$ cat config.mk
export PLATFORM = ihp-sg13g2
export DESIGN_NAME = ram_prog_loader
export DESIGN_NICKNAME = d
export VERILOG_FILES = /design/src/rtl/ram_prog_loader.sv
export SDC_FILE = /design/constraint.sdc
export NUM_CORES = 1
export LEC_CHECK = 0
export BUFFER_PORTS_ARGS = -buffer_cell sg13g2_buf_2
export CAP_MARGIN = 10
export CORE_MARGIN = 30
export CORE_UTILIZATION = 43
export DETAILED_ROUTE_END_ITERATION = 12
export PLACE_DENSITY = 0.77
export SETUP_SLACK_MARGIN = 0.3
export SYNTH_ARGS = -nofsm -noshare
export SYNTH_HDL_FRONTEND = slang
export SYNTH_SLANG_ARGS = --single-unit
$ cat constraint.sdc
create_clock -name clk -period 1 [get_ports clk]
set_input_delay 0.05 -clock clk [delete_from_list [all_inputs] [get_ports clk]]
set_output_delay 0.05 -clock clk [all_outputs]
set_load 0.05 [all_outputs]
$ cat src/rtl/ram_prog_loader.sv
// Bus-master sequencer for the DFF RAM: LOAD streams a valid/ready source into
// consecutive addresses, DUMP reads every address back out to a valid/ready sink.
//
// state      | meaning
// S_IDLE     | waiting for start_load / start_dump
// S_LOAD     | accepting bytes, one RAM write per handshake
// S_RD_REQ   | ce_n low for one cycle at mar = addr
// S_RD_CAP   | RAM data_out valid, captured into out_data
// S_DUMP_OUT | holding out_data/out_valid until out_ready
// S_DONE     | one-cycle done pulse
module ram_prog_loader #(
  parameter int RAM_BYTES = 16,
  parameter int ADDR_BITS = 4
) (
  input  logic                 clk,
  input  logic                 rst_n,
  input  logic                 start_load,
  input  logic                 start_dump,
  input  logic                 abort,
  input  logic [7:0]           in_data,
  input  logic                 in_valid,
  output logic                 in_ready,
  output logic [7:0]           out_data,
  output logic                 out_valid,
  input  logic                 out_ready,
  output logic                 busy,
  output logic                 done,
  output logic [ADDR_BITS-1:0] mar,
  output logic [7:0]           ram_din,
  output logic                 lr_n,
  output logic                 ce_n,
  input  logic [7:0]           ram_dout
);

  typedef enum logic [2:0] {
    S_IDLE, S_LOAD, S_RD_REQ, S_RD_CAP, S_DUMP_OUT, S_DONE
  } state_t;

  localparam logic [ADDR_BITS-1:0] LAST = ADDR_BITS'(RAM_BYTES - 1);

  state_t               state;
  logic [ADDR_BITS-1:0] addr;

  always_ff @(posedge clk or negedge rst_n) begin
    if (!rst_n) begin
      state     <= S_IDLE;
      addr      <= '0;
      out_data  <= 8'h00;
      out_valid <= 1'b0;
    end else if (abort) begin
      state     <= S_IDLE;
      out_valid <= 1'b0;
    end else begin
      case (state)
        S_IDLE: begin
          if (start_load) begin
            addr  <= '0;
            state <= S_LOAD;
          end else if (start_dump) begin
            addr  <= '0;
            state <= S_RD_REQ;
          end
        end
        S_LOAD: begin
          if (in_valid) begin
            if (addr == LAST) state <= S_DONE;
            else              addr  <= addr + 1'b1;
          end
        end
        S_RD_REQ: state <= S_RD_CAP;
        S_RD_CAP: begin
          out_data  <= ram_dout;
          out_valid <= 1'b1;
          state     <= S_DUMP_OUT;
        end
        S_DUMP_OUT: begin
          if (out_ready) begin
            out_valid <= 1'b0;
            // address saturates on the last byte so it never wraps onto mar
            if (addr == LAST) begin
              state <= S_DONE;
            end else begin
              addr  <= addr + 1'b1;
              state <= S_RD_REQ;
            end
          end
        end
        S_DONE:  state <= S_IDLE;
        default: state <= S_IDLE;
      endcase
    end
  end

  // abort suppresses the same-cycle write and handshake
  assign in_ready = (state == S_LOAD) && !abort;
  assign lr_n     = !(in_ready && in_valid);
  assign ce_n     = (state != S_RD_REQ);
  assign busy     = (state != S_IDLE);
  assign done     = (state == S_DONE);
  assign mar      = addr;
  assign ram_din  = in_data;

endmodule

$ cat ihp-sg13g2_excerpts/config.mk
# Excerpt of ihp-sg13g2/config.mk
# The design's config.mk overrides what is set with ?=.
export DONT_USE_CELLS += \
sg13g2_lgcp_1 \
sg13g2_sighold \
sg13g2_slgcp_1 \
sg13g2_dfrbp_2
export IO_PLACER_V ?= Metal2
export IO_PLACER_H ?= Metal3
export MIN_ROUTING_LAYER    ?= Metal2
export MAX_ROUTING_LAYER    ?= Metal5
$ cat ihp-sg13g2_excerpts/tech.lef
# Excerpt of ihp-sg13g2/lef/sg13g2_tech.lef
LAYER Metal1
  TYPE ROUTING ;
  DIRECTION HORIZONTAL ;
  PITCH 0.42 ;
  WIDTH 0.16 ;
END Metal1
LAYER Metal2
  TYPE ROUTING ;
  DIRECTION VERTICAL ;
  PITCH 0.48 ;
  WIDTH 0.20 ;
END Metal2
LAYER Metal3
  TYPE ROUTING ;
  DIRECTION HORIZONTAL ;
  PITCH 0.42 ;
  WIDTH 0.20 ;
END Metal3
LAYER Metal4
  TYPE ROUTING ;
  DIRECTION VERTICAL ;
  PITCH 0.48 ;
  WIDTH 0.20 ;
END Metal4
LAYER Metal5
  TYPE ROUTING ;
  DIRECTION HORIZONTAL ;
  PITCH 0.42 ;
  WIDTH 0.20 ;
END Metal5
# Excerpt of ihp-sg13g2/lef/sg13g2_stdcell.lef
SITE CoreSite
  CLASS CORE ;
  SIZE 0.48 BY 3.78 ;
END CoreSite
$ cat ihp-sg13g2_excerpts/setRC.tcl
# Excerpt of ihp-sg13g2/setRC.tcl
# kohm/um and pF/um, for estimates until the routed wires are extracted.
set_layer_rc -layer Metal2 -resistance 2.53519E-03 -capacitance 1.69121E-04
set_layer_rc -layer Metal3 -resistance 1.54329E-03 -capacitance 1.82832E-04
set_layer_rc -layer Metal4 -resistance 6.31424E-04 -capacitance 1.66454E-04
set_layer_rc -layer Metal5 -resistance 6.84051E-04 -capacitance 8.57431E-05
set_wire_rc -signal -resistance 2.07259E-03 -capacitance 1.73072E-04
set_wire_rc -clock -resistance 2.48603E-03 -capacitance 1.44812E-04
$ cat ihp-sg13g2_excerpts/cells.lib
/* Excerpt of the cell library that the flow read, with its values unchanged. It holds, for a
   selection of cell families, the type with the most instances after synthesis (run 1). It also
   covers part of the worst setup path after layout (run 1). Delay tables are given for some arcs of
   that path, cut to the rows and columns near its slews and loads. Of an arc's conditions, only
   those that set its delay on the path are kept. Further tables are examples, with their first few
   index points only. Other cells, attributes and tables are omitted. */
/* ihp-sg13g2/lib/sg13g2_stdcell_typ_1p20V_25C.lib */
library (sg13g2_stdcell_typ_1p20V_25C) {
  delay_model : table_lookup;
  capacitive_load_unit (1,pf);
  leakage_power_unit : "1pW";
  time_unit : "1ns";
  voltage_unit : "1V";
  nom_temperature : 25;
  nom_voltage : 1.2;
  operating_conditions (sg13g2_stdcell_typ_1p20V_25C) {
    process : 1;
    temperature : 25;
    voltage : 1.2;
  }
  power_lut_template (POWER_7x7ds1) {
    variable_1 : input_transition_time;
    variable_2 : total_output_net_capacitance;
  }
  lu_table_template (TIMING_DELAY_7x7ds1) {
    variable_1 : input_net_transition;
    variable_2 : total_output_net_capacitance;
  }
  power_lut_template (passive_POWER_7x1ds1) {
    variable_1 : input_transition_time;
  }
  cell (sg13g2_a21o_2) {
    area : 14.5152;
    pin (X) {
      direction : "output";
      function : "((A1*A2)+B1)";
      max_capacitance : 0.6;
      timing () {
        related_pin : "A1";
        timing_sense : positive_unate;
        timing_type : combinational;
        when : "!B1";
        cell_fall (TIMING_DELAY_7x7ds1) {
          index_1 ("0.0186, 0.0966");
          index_2 ("0.001, 0.0468, 0.078");
          values ( \
            "0.116168, 0.192407, 0.229488", \
            "0.146876, 0.22352, 0.260912" \
          );
        }
      }
    }
    pin (A1) {
      direction : "input";
      capacitance : 0.00289873;
    }
    pin (A2) {
      direction : "input";
      capacitance : 0.00289238;
    }
    pin (B1) {
      direction : "input";
      capacitance : 0.00274853;
    }
  }
  cell (sg13g2_buf_1) {
    area : 7.2576;
    cell_leakage_power : 110.317;
    pin (X) {
      direction : "output";
      function : "A";
      max_capacitance : 0.3;
    }
    pin (A) {
      direction : "input";
      capacitance : 0.00226339;
    }
  }
  cell (sg13g2_dfrbpq_1) {
    area : 48.9888;
    cell_leakage_power : 510.516;
    pin (Q) {
      direction : "output";
      function : "IQ";
      max_capacitance : 0.3;
    }
    pin (CLK) {
      direction : "input";
      capacitance : 0.00276968;
      internal_power () {
        rise_power (passive_POWER_7x1ds1) {
          index_1 ("0.0186, 0.0966");
          values ( \
            "0.0110468, 0.0106605" \
          );
        }
      }
    }
    pin (D) {
      direction : "input";
      capacitance : 0.00141962;
    }
    pin (RESET_B) {
      direction : "input";
      capacitance : 0.00508666;
    }
    ff (IQ,IQN) {
      clear : "RESET_B'";
      clocked_on : "CLK";
      next_state : "D";
    }
  }
  cell (sg13g2_dfrbpq_2) {
    area : 50.8032;
    pin (Q) {
      direction : "output";
      function : "IQ";
      max_capacitance : 0.6;
      timing () {
        related_pin : "CLK";
        timing_sense : non_unate;
        timing_type : rising_edge;
        cell_fall (TIMING_DELAY_7x7ds1) {
          index_1 ("0.0186, 0.0966");
          index_2 ("0.001, 0.0468");
          values ( \
            "0.166796, 0.229169", \
            "0.204373, 0.266674" \
          );
        }
      }
    }
    pin (CLK) {
      direction : "input";
      capacitance : 0.00277906;
    }
    pin (D) {
      direction : "input";
      capacitance : 0.00142328;
    }
    pin (RESET_B) {
      direction : "input";
      capacitance : 0.00513072;
    }
    ff (IQ,IQN) {
      clear : "RESET_B'";
      clocked_on : "CLK";
      next_state : "D";
    }
  }
  cell (sg13g2_mux2_1) {
    area : 18.144;
    cell_leakage_power : 246.339;
    pin (X) {
      direction : "output";
      function : "(!S*A0)+(S*A1)";
      max_capacitance : 0.3;
      internal_power () {
        related_pin : "S";
        rise_power (POWER_7x7ds1) {
          index_1 ("0.0186, 0.0966");
          index_2 ("0.001, 0.0234, 0.039");
          values ( \
            "0.00907677, 0.00945737, 0.00948487", \
            "0.00898543, 0.00934673, 0.00940513" \
          );
        }
      }
    }
    pin (A0) {
      direction : "input";
      capacitance : 0.00278055;
    }
    pin (A1) {
      direction : "input";
      capacitance : 0.00288461;
    }
    pin (S) {
      direction : "input";
      capacitance : 0.00505031;
    }
  }
  cell (sg13g2_nor2_1) {
    area : 7.2576;
    cell_leakage_power : 82.9235;
    pin (Y) {
      direction : "output";
      function : "!(A+B)";
      max_capacitance : 0.3;
    }
    pin (A) {
      direction : "input";
      capacitance : 0.00304068;
    }
    pin (B) {
      direction : "input";
      capacitance : 0.00291906;
    }
  }
  cell (sg13g2_or3_1) {
    area : 12.7008;
    pin (X) {
      direction : "output";
      function : "(A+B+C)";
      max_capacitance : 0.3;
      timing () {
        related_pin : "B";
        timing_sense : positive_unate;
        timing_type : combinational;
        cell_fall (TIMING_DELAY_7x7ds1) {
          index_1 ("0.0186, 0.0966");
          index_2 ("0.001, 0.0234, 0.039");
          values ( \
            "0.128107, 0.203094, 0.240933", \
            "0.156272, 0.231527, 0.269774" \
          );
        }
      }
    }
    pin (A) {
      direction : "input";
      capacitance : 0.00259423;
    }
    pin (B) {
      direction : "input";
      capacitance : 0.00252763;
    }
    pin (C) {
      direction : "input";
      capacitance : 0.00240308;
    }
  }
  cell (sg13g2_xnor2_1) {
    area : 14.5152;
    pin (Y) {
      direction : "output";
      function : "!(A^B)";
      max_capacitance : 0.3;
      timing () {
        related_pin : "B";
        timing_sense : positive_unate;
        timing_type : combinational;
        when : "A";
        cell_fall (TIMING_DELAY_7x7ds1) {
          index_1 ("0.0186, 0.0966, 0.174");
          index_2 ("0.001, 0.0234, 0.039");
          values ( \
            "0.0719399, 0.16319, 0.226812", \
            "0.103958, 0.197621, 0.261463", \
            "0.124748, 0.219568, 0.283388" \
          );
        }
      }
    }
    pin (A) {
      direction : "input";
      capacitance : 0.00562179;
    }
    pin (B) {
      direction : "input";
      capacitance : 0.00508831;
    }
  }
}
Word level (Yosys, flattened, before mapping)
Cells that the tools add are included.

Word-level logic and storage cells: 49. Output and inout port bits: 26. Input port bits: 23. Flip-flop bits (word level): 16.

Bitwise gates (word level): 1. Add/sub/neg operators: 1. Equal/unequal tests: 14. Multiplexer cells: 17. Reduce and logical (&&, ||, !) cells: 12.

Operators with widths (count): $mux W3 (7); $mux W4 (5); $pmux W3 S5 (1); $ne A3 B3 Y1 const B (4); $pmux W4 S3 (1); $reduce_bool A3 Y1 (3); $eq A3 B2 Y1 const B (2); $eq A3 B3 Y1 const B (2); $reduce_and A5 Y1 (1); $add A4 B1 Y4 const B (1); $eq A4 B4 Y1 const B (1); $ne A2 B2 Y1 const B (2); $ne A4 B4 Y1 const B (1); $reduce_and A2 Y1 (2); $reduce_and A4 Y1 (1); $eq A3 B1 Y1 const B (1); $logic_not A3 Y1 (1); $ne A3 B2 Y1 const B (1); $logic_and A1 B1 Y1 (2); $logic_not A1 Y1 (2); $mux W1 (2); $pmux W1 S2 (1); $not A1 Y1 (1).

Longest topological paths before layout
Gate-level depths: netlist (run 1).

Word-level depth: 5. Depth in mapped cells: 6. Mapped depth without buffers: 5.

Worst setup path after synthesis (run 1)
Ideal clock, no wire load.

Kind: reg-to-output. Start: reg state[2]. End: out lr_n. Buffers on the path: 1. Arrival time: 1427 ps. Stages on the path, launching flop included: 5. Slack: -477 ps. Data required time: 950 ps. Cells stage by stage: dfrbpq_1 > buf_8 > nand2b_1 > nor3_1 > nand2_1.

Longest elaborated chain between the ends: 4.

RTL lines: start, declared (line 41) `state_t state;`; start signal, assigned (line 46) `state <= S_IDLE;`; start signal, assigned (line 51) `state <= S_IDLE;`; start signal, assigned (line 58) `state <= S_LOAD;`; $eq A3 B1 Y1 (line 95) `assign in_ready = (state == S_LOAD) && !abort;`; $logic_and A1 B1 Y1 (line 95); named net in_ready (line 22) `output logic in_ready,`; $logic_and A1 B1 Y1 (line 96) `assign lr_n = !(in_ready && in_valid);`; $logic_not A1 Y1 (line 96); end, declared (line 30) `output logic lr_n,`.

The timed path passes the listed nets, and every way through them passes these cells.

Worst setup path after layout (run 1)
Start: reg state[2]. End: reg addr[1] (netlist: mar[1]).

Longest elaborated chain between the ends: 3. Elaborated cells on any way between the ends: 9. Classes of those cells: eq/ne (5); mux (1); reduce/logical (3).

RTL lines: $eq A3 B3 Y1 (tied with other cells) (line 54) `case (state)`; $ne A2 B2 Y1 (no line) (tied with other cells); $reduce_and A5 Y1 (no line); end signal, assigned (line 67) `else addr <= addr + 1'b1;`; end signal, assigned (line 83) `addr <= addr + 1'b1;`; end, declared (line 42) `logic [ADDR_BITS-1:0] addr;`.

Parallel ways exist; a longest one is shown, timed or not. A chain may end at the register's enable or synchronous reset.

Cells and area after synthesis (run 1), for the excerpt's cell types
Cells by type: dfrbpq_1 (count 16, area of all instances 783.8 um2); nor2_1 (count 10, area of all instances 72.6 um2); mux2_1 (count 8, area of all instances 145.2 um2); buf_1 (count 8, area of all instances 58.1 um2); or3_1 (count 2, area of all instances 25.4 um2); xnor2_1 (count 1, area of all instances 14.5 um2); other types (19) (count 59, area of all instances 602.4 um2); all cells (count 104, area of all instances 1701.9 um2).

Slew, load and delay along the final worst setup path (run 1)
Loads are pin plus wire capacitance. Wire resistance can move a delay away from a plain table lookup.

Kind: reg-to-reg. Launch clock arrival: 0.1715 ns.

Arc by arc: dfrbpq_2 (timing arc CLK to Q, edge in and out rise to fall, wire delay to the input 0.0000 ns, input slew 0.0511 ns, fanout 6, load 0.0299 pF, arc delay 0.2214 ns, arrival at the output 0.3929 ns); xnor2_1 (timing arc B to Y, edge in and out fall to fall, wire delay to the input 0.0006 ns, input slew 0.0583 ns, fanout 2, load 0.0098 pF, arc delay 0.1245 ns, arrival at the output 0.5180 ns); or3_1 (timing arc B to X, edge in and out fall to fall, wire delay to the input 0.0001 ns, input slew 0.0769 ns, fanout 2, load 0.0127 pF, arc delay 0.1884 ns, arrival at the output 0.7064 ns); a21o_2 (timing arc A1 to X, edge in and out fall to fall, wire delay to the input 0.0001 ns, input slew 0.0627 ns, fanout 4, load 0.0204 pF, arc delay 0.1657 ns, arrival at the output 0.8722 ns); nor3_1 (timing arc B to Y, edge in and out fall to rise, wire delay to the input 0.0002 ns, input slew 0.0551 ns, fanout 1, load 0.0050 pF, arc delay 0.1188 ns, arrival at the output 0.9912 ns); o21ai_1 (timing arc A2 to Y, edge in and out rise to fall, wire delay to the input 0.0000 ns, input slew 0.1012 ns, fanout 1, load 0.0048 pF, arc delay 0.0817 ns, arrival at the output 1.0729 ns).

Arrival time: 1.0730 ns. Data required time: 1.0475 ns. Slack: -0.0254 ns.

==> implementation parameters, run 1 <==
Parameter                              Value

Outcome
  Outcome    complete, but fails checks
  Failing checks    negative setup slack

Yosys
  Sequential fraction of the synthesis area    a little under half
  Register bit count reported by yosys    16
  Proportion of netlist area held by the largest area contributor    46.06%
  Post-synthesis mux area share    8.529%
  Xor and xnor fraction of the mapped netlist area    0.8529%
  Top cells by count, synth    sg13g2_dfrbpq_1 (16), sg13g2_nor2_1 (10), sg13g2_buf_1 (8), sg13g2_mux2_1 (8)
  Dominant combinational cell family by area after synthesis    simple AND/OR/NAND/NOR gates
  Most common cell in the netlist    sg13g2_dfrbpq_1
  Number of instances in the synthesized netlist    between 100 and 150
  Area fraction in and, or, nand and nor cells after synthesis    roughly a quarter
  Count of unique library cells instantiated by Yosys    25
  Primary FF master, synth    sg13g2_dfrbpq_1
  Avg Inst Size Synth    ~16 um^2
  Count of yosys warnings during synthesis    1
  Compound-cell area share of the yosys netlist    approximately an eighth
  Synth Net Count    roughly 130
  Dominant cell type by area after synthesis    sg13g2_dfrbpq_1
  Leading cell types by total area after synthesis    sg13g2_dfrbpq_1 (46%), sg13g2_mux2_1 (8.5%), sg13g2_nor2_1 (4.3%), sg13g2_a21oi_1 (3.7%), sg13g2_nand2b_1 (3.7%)
  Post-Synthesis Cell Area    0.001702 mm^2

STA
  Final period utilization    102.5%
  Worst clock skew    0.01078 ns
  Number of max-fanout violations in the final report    0
  Worst setup slack after layout    -0.02545 ns
  Hold Fails Final Rpt    0
  Setup_tns    -0.04808 ns
  Final setup violation count    3
  Minimum period implied by the final worst setup slack    roughly 1.0 ns
  Max Clk Rate    975.2 MHz
  Slew Viols, Final    0
  Worst Tran Pin Value    0.1931 ns
  Final hold slack    0.06152 ns
  RSZ-0062 raised after global routing    true
  Worst slew margin relative to its limit    between 90 and 100%

Power and ir drop
  Share of total power consumed by net switching    between 30% and 40%
  Sequential share of power    37.8%
  Clock network fraction of design power    7.7%
  Leak pwr    103.4 nW
  Maximum vdd drop    8.072 mV
  Cell Pwr Density    roughly 1500 mW/mm^2
  Combinational group share of total power    54.5%
  Design internal power    0.002195 W
  Psw    0.001321 W

GRT
  Global-route congestion overflow total    0
  Largest net degree at the start of global routing    9
  Initial antenna violation count    0
  All-layer global routing usage    4.148%
  Wire length of the first global-routing pass    roughly 7000 um
  Vias in the first global route    955

Critical path
  Peak per-stage delay on the critical path    0.22 ns
  Highest fanout seen on the critical path    6
  Data arrival at the endpoint of the critical path    roughly 1.1 ns
  Required time of the critical path    between 1 and 1.5 ns
  CP delay by family, top    simple AND/OR/NAND/NOR gates
  Worst setup path class    register to register
  Cells along the critical path    xnor2_1 -> or3_1 -> a21o_2 -> nor3_1 -> o21ai_1
  Startpoint type of the worst setup path    register
  Buffers & Inverters on Critical Path    0
  Type of destination of the critical path    register
  Slowest-stage cell, CP    sg13g2_dfrbpq_2

Place
  Placed cell count    143
  Global placer's final weighted congestion    0.5330
  Area after detailed placement    0.002034 mm^2
  Count of buffers inserted at the top-level ports    32
  Placed wire-length estimate after detailed placement    3631 um

Die
  Site row count    16
  Initial core utilization    45.10%
  Core footprint    0.003774 mm^2
  Die width    around 120 um
  Total number of tap cells    0
  I/O Pins    49
  DIE HEIGHT    between 100 and 150 um
  Full die area    ~0.015 mm^2

Job
  Max-cap check violation count    0

CTS
  Clock sinks    16
  H-tree depth    2
  Cell at the root of the clock tree    sg13g2_buf_2
  TritonCTS clock tree    built
  Buffers from clock root to sink, at most    2
  Hold Buf Count CTS    0
  Latest clock arrival within the worst-skew pair    0.18 ns
  Clock slew at the register clock pins of the worst setup and hold paths    approximately 0.050 ns
  TritonCTS Buffers    5

Routing
  Total via count after detailed routing    roughly 920
  Count of antenna-violating nets left after detailed routing    0
  Routed len/inst    about 28 um
  Vias per cell    5.704
  Post-detailed-routing wire length    ~4500 um
  DR DRC count    0
  DRT Pass-1 Iters    4
  Drt initial violations    48

Final layout
  Area added between synthesis and finish    41.36%
  Non-filler instance count after layout    around 160
  Core utilization of the finished layout    ~64%
  Final standard cell area without fillers    roughly 0.0024 mm^2
  Layout cell share with drive strength beyond 1    46.91%
  Number of fillers in the final layout    196
  Final net count    184
  Diodes inserted    0

Worst hold path
  Worst min-delay path category    input pin to register
## cells by family (layout without fill, tap and decap cells)
kind of cell | Yosys count | count (layout)
xor+xnor | 1 | 1
simple gates | 45 | 45
mux | 8 | 8
compound gates | 19 | 19
flops | 16 | 16
buf+inv | 15 | 73
## layout make-up
cell class / instances / area (um^2) / share of cell area, %
flip-flops and latches: 16 / 796.5 / 33.11
inverters: 4 / 25.40 / 1.056
repair buffers: 61 / 673.1 / 27.98
multi-input cells: 73 / 843.7 / 35.07
clock buffers: 8 / 67.13 / 2.790
## final timing paths
check,from,end,slack (ns),cells after the start
hold / removal,ram_dout[6],out_data[6]$_DFFE_PN0P_,0.06,2
setup reg to reg,state[2]$_DFFE_PN0P_,mar[1]$_DFFE_PN0P_,-0.03,5
min in group asynchronous,rst_n,state[1]$_DFFE_PN0P_,0.07,1
hold reg to reg,out_data[7]$_DFFE_PN0P_,out_data[7]$_DFFE_PN0P_,0.33,1
setup / recovery,state[2]$_DFFE_PN0P_,mar[1]$_DFFE_PN0P_,-0.03,5
max in group asynchronous,rst_n,out_data[7]$_DFFE_PN0P_,0.66,2
## metal layers
metal / global-route usage, % / part of all wire [%] / wire length, um / vias to the layer above
Metal5: 0 / 0 / 0 / -
Metal4: 0 / 2.3 / 105 / 0
Metal3: 5.197 / 36 / 1620 / 23
Metal2: 12.24 / 62 / 2822 / 418
Metal1: - / - / - / 483
## through the flow
step	setup WS, ns	total power [W]
final	-0.02545	0.003517
after global routing	-0.08114	0.003704
after CTS	-0.004978	0.003417
after detailed placement	-0.05727	0.002860
after global placement	0.01157	0.002827
after floorplan	-0.1910	0.002462
## sequential cells by signal, summed over array words and instances (netlist names)
register,flops
mar,4
state,3
out_valid,1
out_data,8
## timing repair
item                       in CTS  in global routing
setup buffers                  11                  0
resized for setup              28                 14
pin swaps                       7                  7
setup endpoints to repair      22                 23
## power by group through the flow
stage | sequential, W | clock [W] | combinational (W)
2_1_floorplan | 0.00165 | 0 | 0.000813
3_3_place_gp | 0.00132 | 0 | 0.00150
3_5_place_dp | 0.00134 | 0 | 0.00152
4_1_cts | 0.00133 | 0.000277 | 0.00181
5_1_grt | 0.00135 | 0.000304 | 0.00205
6_report | 0.00133 | 0.000272 | 0.00192
## placed cells by master, fill, tap and decap left out, drive strengths merged, types with 3 or more instances in the layout
cell,netlist,layout
mux2,8,8
dfrbpq,16,16
nor3,8,8
nand3,6,6
or2,4,4
inv,4,4
nand2b,7,7
nor2,10,10
o21ai,6,6
a21oi,8,8
buf,11,69
a21o,3,3
nand2,3,3
(Power assumes the default switching activity.)
==> inputs of run 2 (changes only) <==
==> constraint.sdc (replaced) <==
create_clock -name clk -period 1 [get_ports clk]
set_input_delay 0.05 -clock clk [delete_from_list [all_inputs] [get_ports clk]]
set_output_delay 0.05 -clock clk [all_outputs]
set_load 0.02 [all_outputs]
==> run 2 against run 1 <==
Compared with the run above:
- the run now ends clean
- via count increased by 2.7%
- critical endpoint is now mar[3]$_DFFE_PN0P_
- die area unchanged
- total power decreased by 9.4%
- register-to-register slack improved by 0.03 ns
- clock skew decreased by 0.0064 ns
- first-iteration DRC count increased by 63%
==> implementation parameters, run 2 (same netlist as run 1, synthesis figures left out) <==
Parameter                              Value

Final layout
  Area added between synthesis and finish    38.59%
  Final standard cell area without fillers    around 0.0024 mm^2
  Diodes inserted    0
  Footprint of the flip-flops and latches    around 800 um^2
  Number of fillers in the final layout    194
  Most flop-heavy register    out_data
  Non-filler instance count after layout    161
  Layout cell share with drive strength beyond 1    46.58%
  Most common cell after layout, fill and taps aside    sg13g2_buf_2
  Area occupied by multi-input gates    about 830 um^2
  Top library cells by usage in the layout, fill and taps aside    sg13g2_buf_2 (42), sg13g2_buf_1 (18), sg13g2_dfrbpq_1 (9)
  Number of flip-flops under the largest register name    8
  Final net count    183

CTS
  H-tree depth    2
  TritonCTS clock tree    built
  Buffers from clock root to sink, at most    2
  TritonCTS Buffers    5
  Clock sinks    16
  Clock slew at the register clock pins of the worst setup and hold paths    0.05 ns
  Latest clock arrival within the worst-skew pair    between 0.15 and 0.2 ns
  Hold Buf Count CTS    0
  Cell at the root of the clock tree    sg13g2_buf_2

Place
  Area after detailed placement    0.002018 mm^2
  Count of buffers inserted at the top-level ports    32
  Setup slack after placement    0.004112 ns
  Global placer's final weighted congestion    0.5299
  Placed cell count    approximately 140
  Placed wire-length estimate after detailed placement    3248 um

Worst hold path
  Hold path depth    2
  Hold path start    ram_dout[7]
  Worst min-delay path category    input pin to register
  Hold Path End    out_data[7]$_DFFE_PN0P_

Critical path
  Type of destination of the critical path    register
  Data arrival at the endpoint of the critical path    between 1 and 1.5 ns
  Launch point of the critical path    state[2]$_DFFE_PN0P_
  Worst setup path class    register to register
  Highest fanout seen on the critical path    6
  Cell count of the worst reg-to-reg path    6
  Worst reg2reg setup slack    0.0007 ns
  Required time of the critical path    approximately 1.1 ns
  Start of the worst register-to-register path    state[2]$_DFFE_PN0P_
  Crit Reg-Reg Endpoint    mar[3]$_DFFE_PN0P_
  Startpoint type of the worst setup path    register

Routing
  Top layer used by detailed routing    Metal4
  Drt initial violations    78
  Sum of routed wire segments on Metal2    2666 um
  Metal3 wirelength from detailed routing    ~1500 um
  DRT Pass-1 Iters    4
  Post-detailed-routing wire length    4308 um
  Vias per cell    5.894
  Count of antenna-violating nets left after detailed routing    0
  Routed len/inst    26.76 um
  DR DRC count    0
  Total via count after detailed routing    ~950
  Routed length on Metal4    154 um

Power and ir drop
  Combinational group share of total power    around half
  Share of total power consumed by net switching    32.51%
  Maximum vdd drop    8.545 mV
  Psw    0.001035 W
  Cell Pwr Density    1350 mW/mm^2
  Design internal power    0.002150 W
  Sequential share of power    between 40% and 50%
  Clock network fraction of design power    8.5%
  Leak pwr    106.6 nW

GRT
  All-layer global routing usage    3.835%
  Wire length of the first global-routing pass    6494 um
  Global-route congestion overflow total    0
  Vias in the first global route    940
  Initial antenna violation count    0
  Largest net degree at the start of global routing    9

STA
  Final hold slack    0.05788 ns
  Worst slew margin relative to its limit    93.33%
  RSZ-0062 raised after global routing    true
  Worst clock skew    0.004336 ns
  Minimum period implied by the final worst setup slack    0.9993 ns
  Worst Tran Pin Value    ~0.17 ns
  Final period utilization    99.93%
  Worst setup slack after layout    0.0007231 ns
  Max Clk Rate    ~1000 MHz
  Setup_tns    0 ns
  Number of max-fanout violations in the final report    0
  Hold Fails Final Rpt    0
  Final setup violation count    0
  Slew Viols, Final    0

Die
  I/O Pins    49
  Core footprint    ~0.0038 mm^2
  DIE HEIGHT    122.9 um
  Die width    122.9 um
  Initial core utilization    a little under half
  Full die area    around 0.015 mm^2
  Site row count    16
  Total number of tap cells    0

Outcome
  Outcome    completed

Job
  Max-cap check violation count    0
==> run 2: cell types whose count changed in the layout (fill, tap and decap cells not counted), sizes merged <==
| cell | change |
|---|---|
| buf | -1 |
==> run 2: metrics by stage <==
stage | power (W) | util, %
after global placement | 0.002513 | 53.46
final | 0.003185 | 62.50
after floorplan | 0.002161 | -
after CTS | 0.002923 | 58.17
after global routing | 0.003375 | 62.50
after detailed placement | 0.002553 | 53.46
==> run 2: how the worst max path moves through the flow <==
stage,end,depth (start not counted)
floorplan,mar[2]$_DFFE_PN0P_,6
global placement,state[2]$_DFFE_PN0P_,5
detailed placement,mar[1]$_DFFE_PN0P_,5
CTS,mar[3]$_DFFE_PN0P_,5
global route,mar[3]$_DFFE_PN0P_,5
finish,mar[3]$_DFFE_PN0P_,6
==> run 2: what timing repair did <==
action	CTS	global route
pin swaps	9	5
endpoints found under the setup margin	22	24
setup buffers	9	3
gates resized for setup	12	23
==> run 2: critical path, cell delays in order (launching register included) <==
cell	delay [ns]
sg13g2_dfrbpq_2	0.22
sg13g2_xnor2_1	0.13
sg13g2_buf_1	0.10
sg13g2_or2_2	0.14
sg13g2_nor3_1	0.13
sg13g2_nand3_1	0.11
sg13g2_nand3_1	0.07
==> run 2: layout make-up <==
cell class	count	area share, %
inverters	4	1.154
clock buffers	8	2.846
flip-flops and latches	16	33.77
multi-input cells	73	35.38
repair buffers	60	26.85
==> run 2: power by group through the flow <==
stage | clock network, W | logic (W) | registers (W)
final | 0.000272 | 0.00159 | 0.00132
after global routing | 0.000306 | 0.00173 | 0.00134
after CTS | 0.000279 | 0.00132 | 0.00132
after detailed placement | 0 | 0.00122 | 0.00133
after global placement | 0 | 0.00119 | 0.00132
after floorplan | 0 | 0.000726 | 0.00143
==> run 2: routing by layer <==
layer / GRT usage, % / vias up
Metal5: 0 / -
Metal2: 11.41 / 437
Metal4: 0.02979 / 0
Metal1: - / 480
Metal3: 4.714 / 32
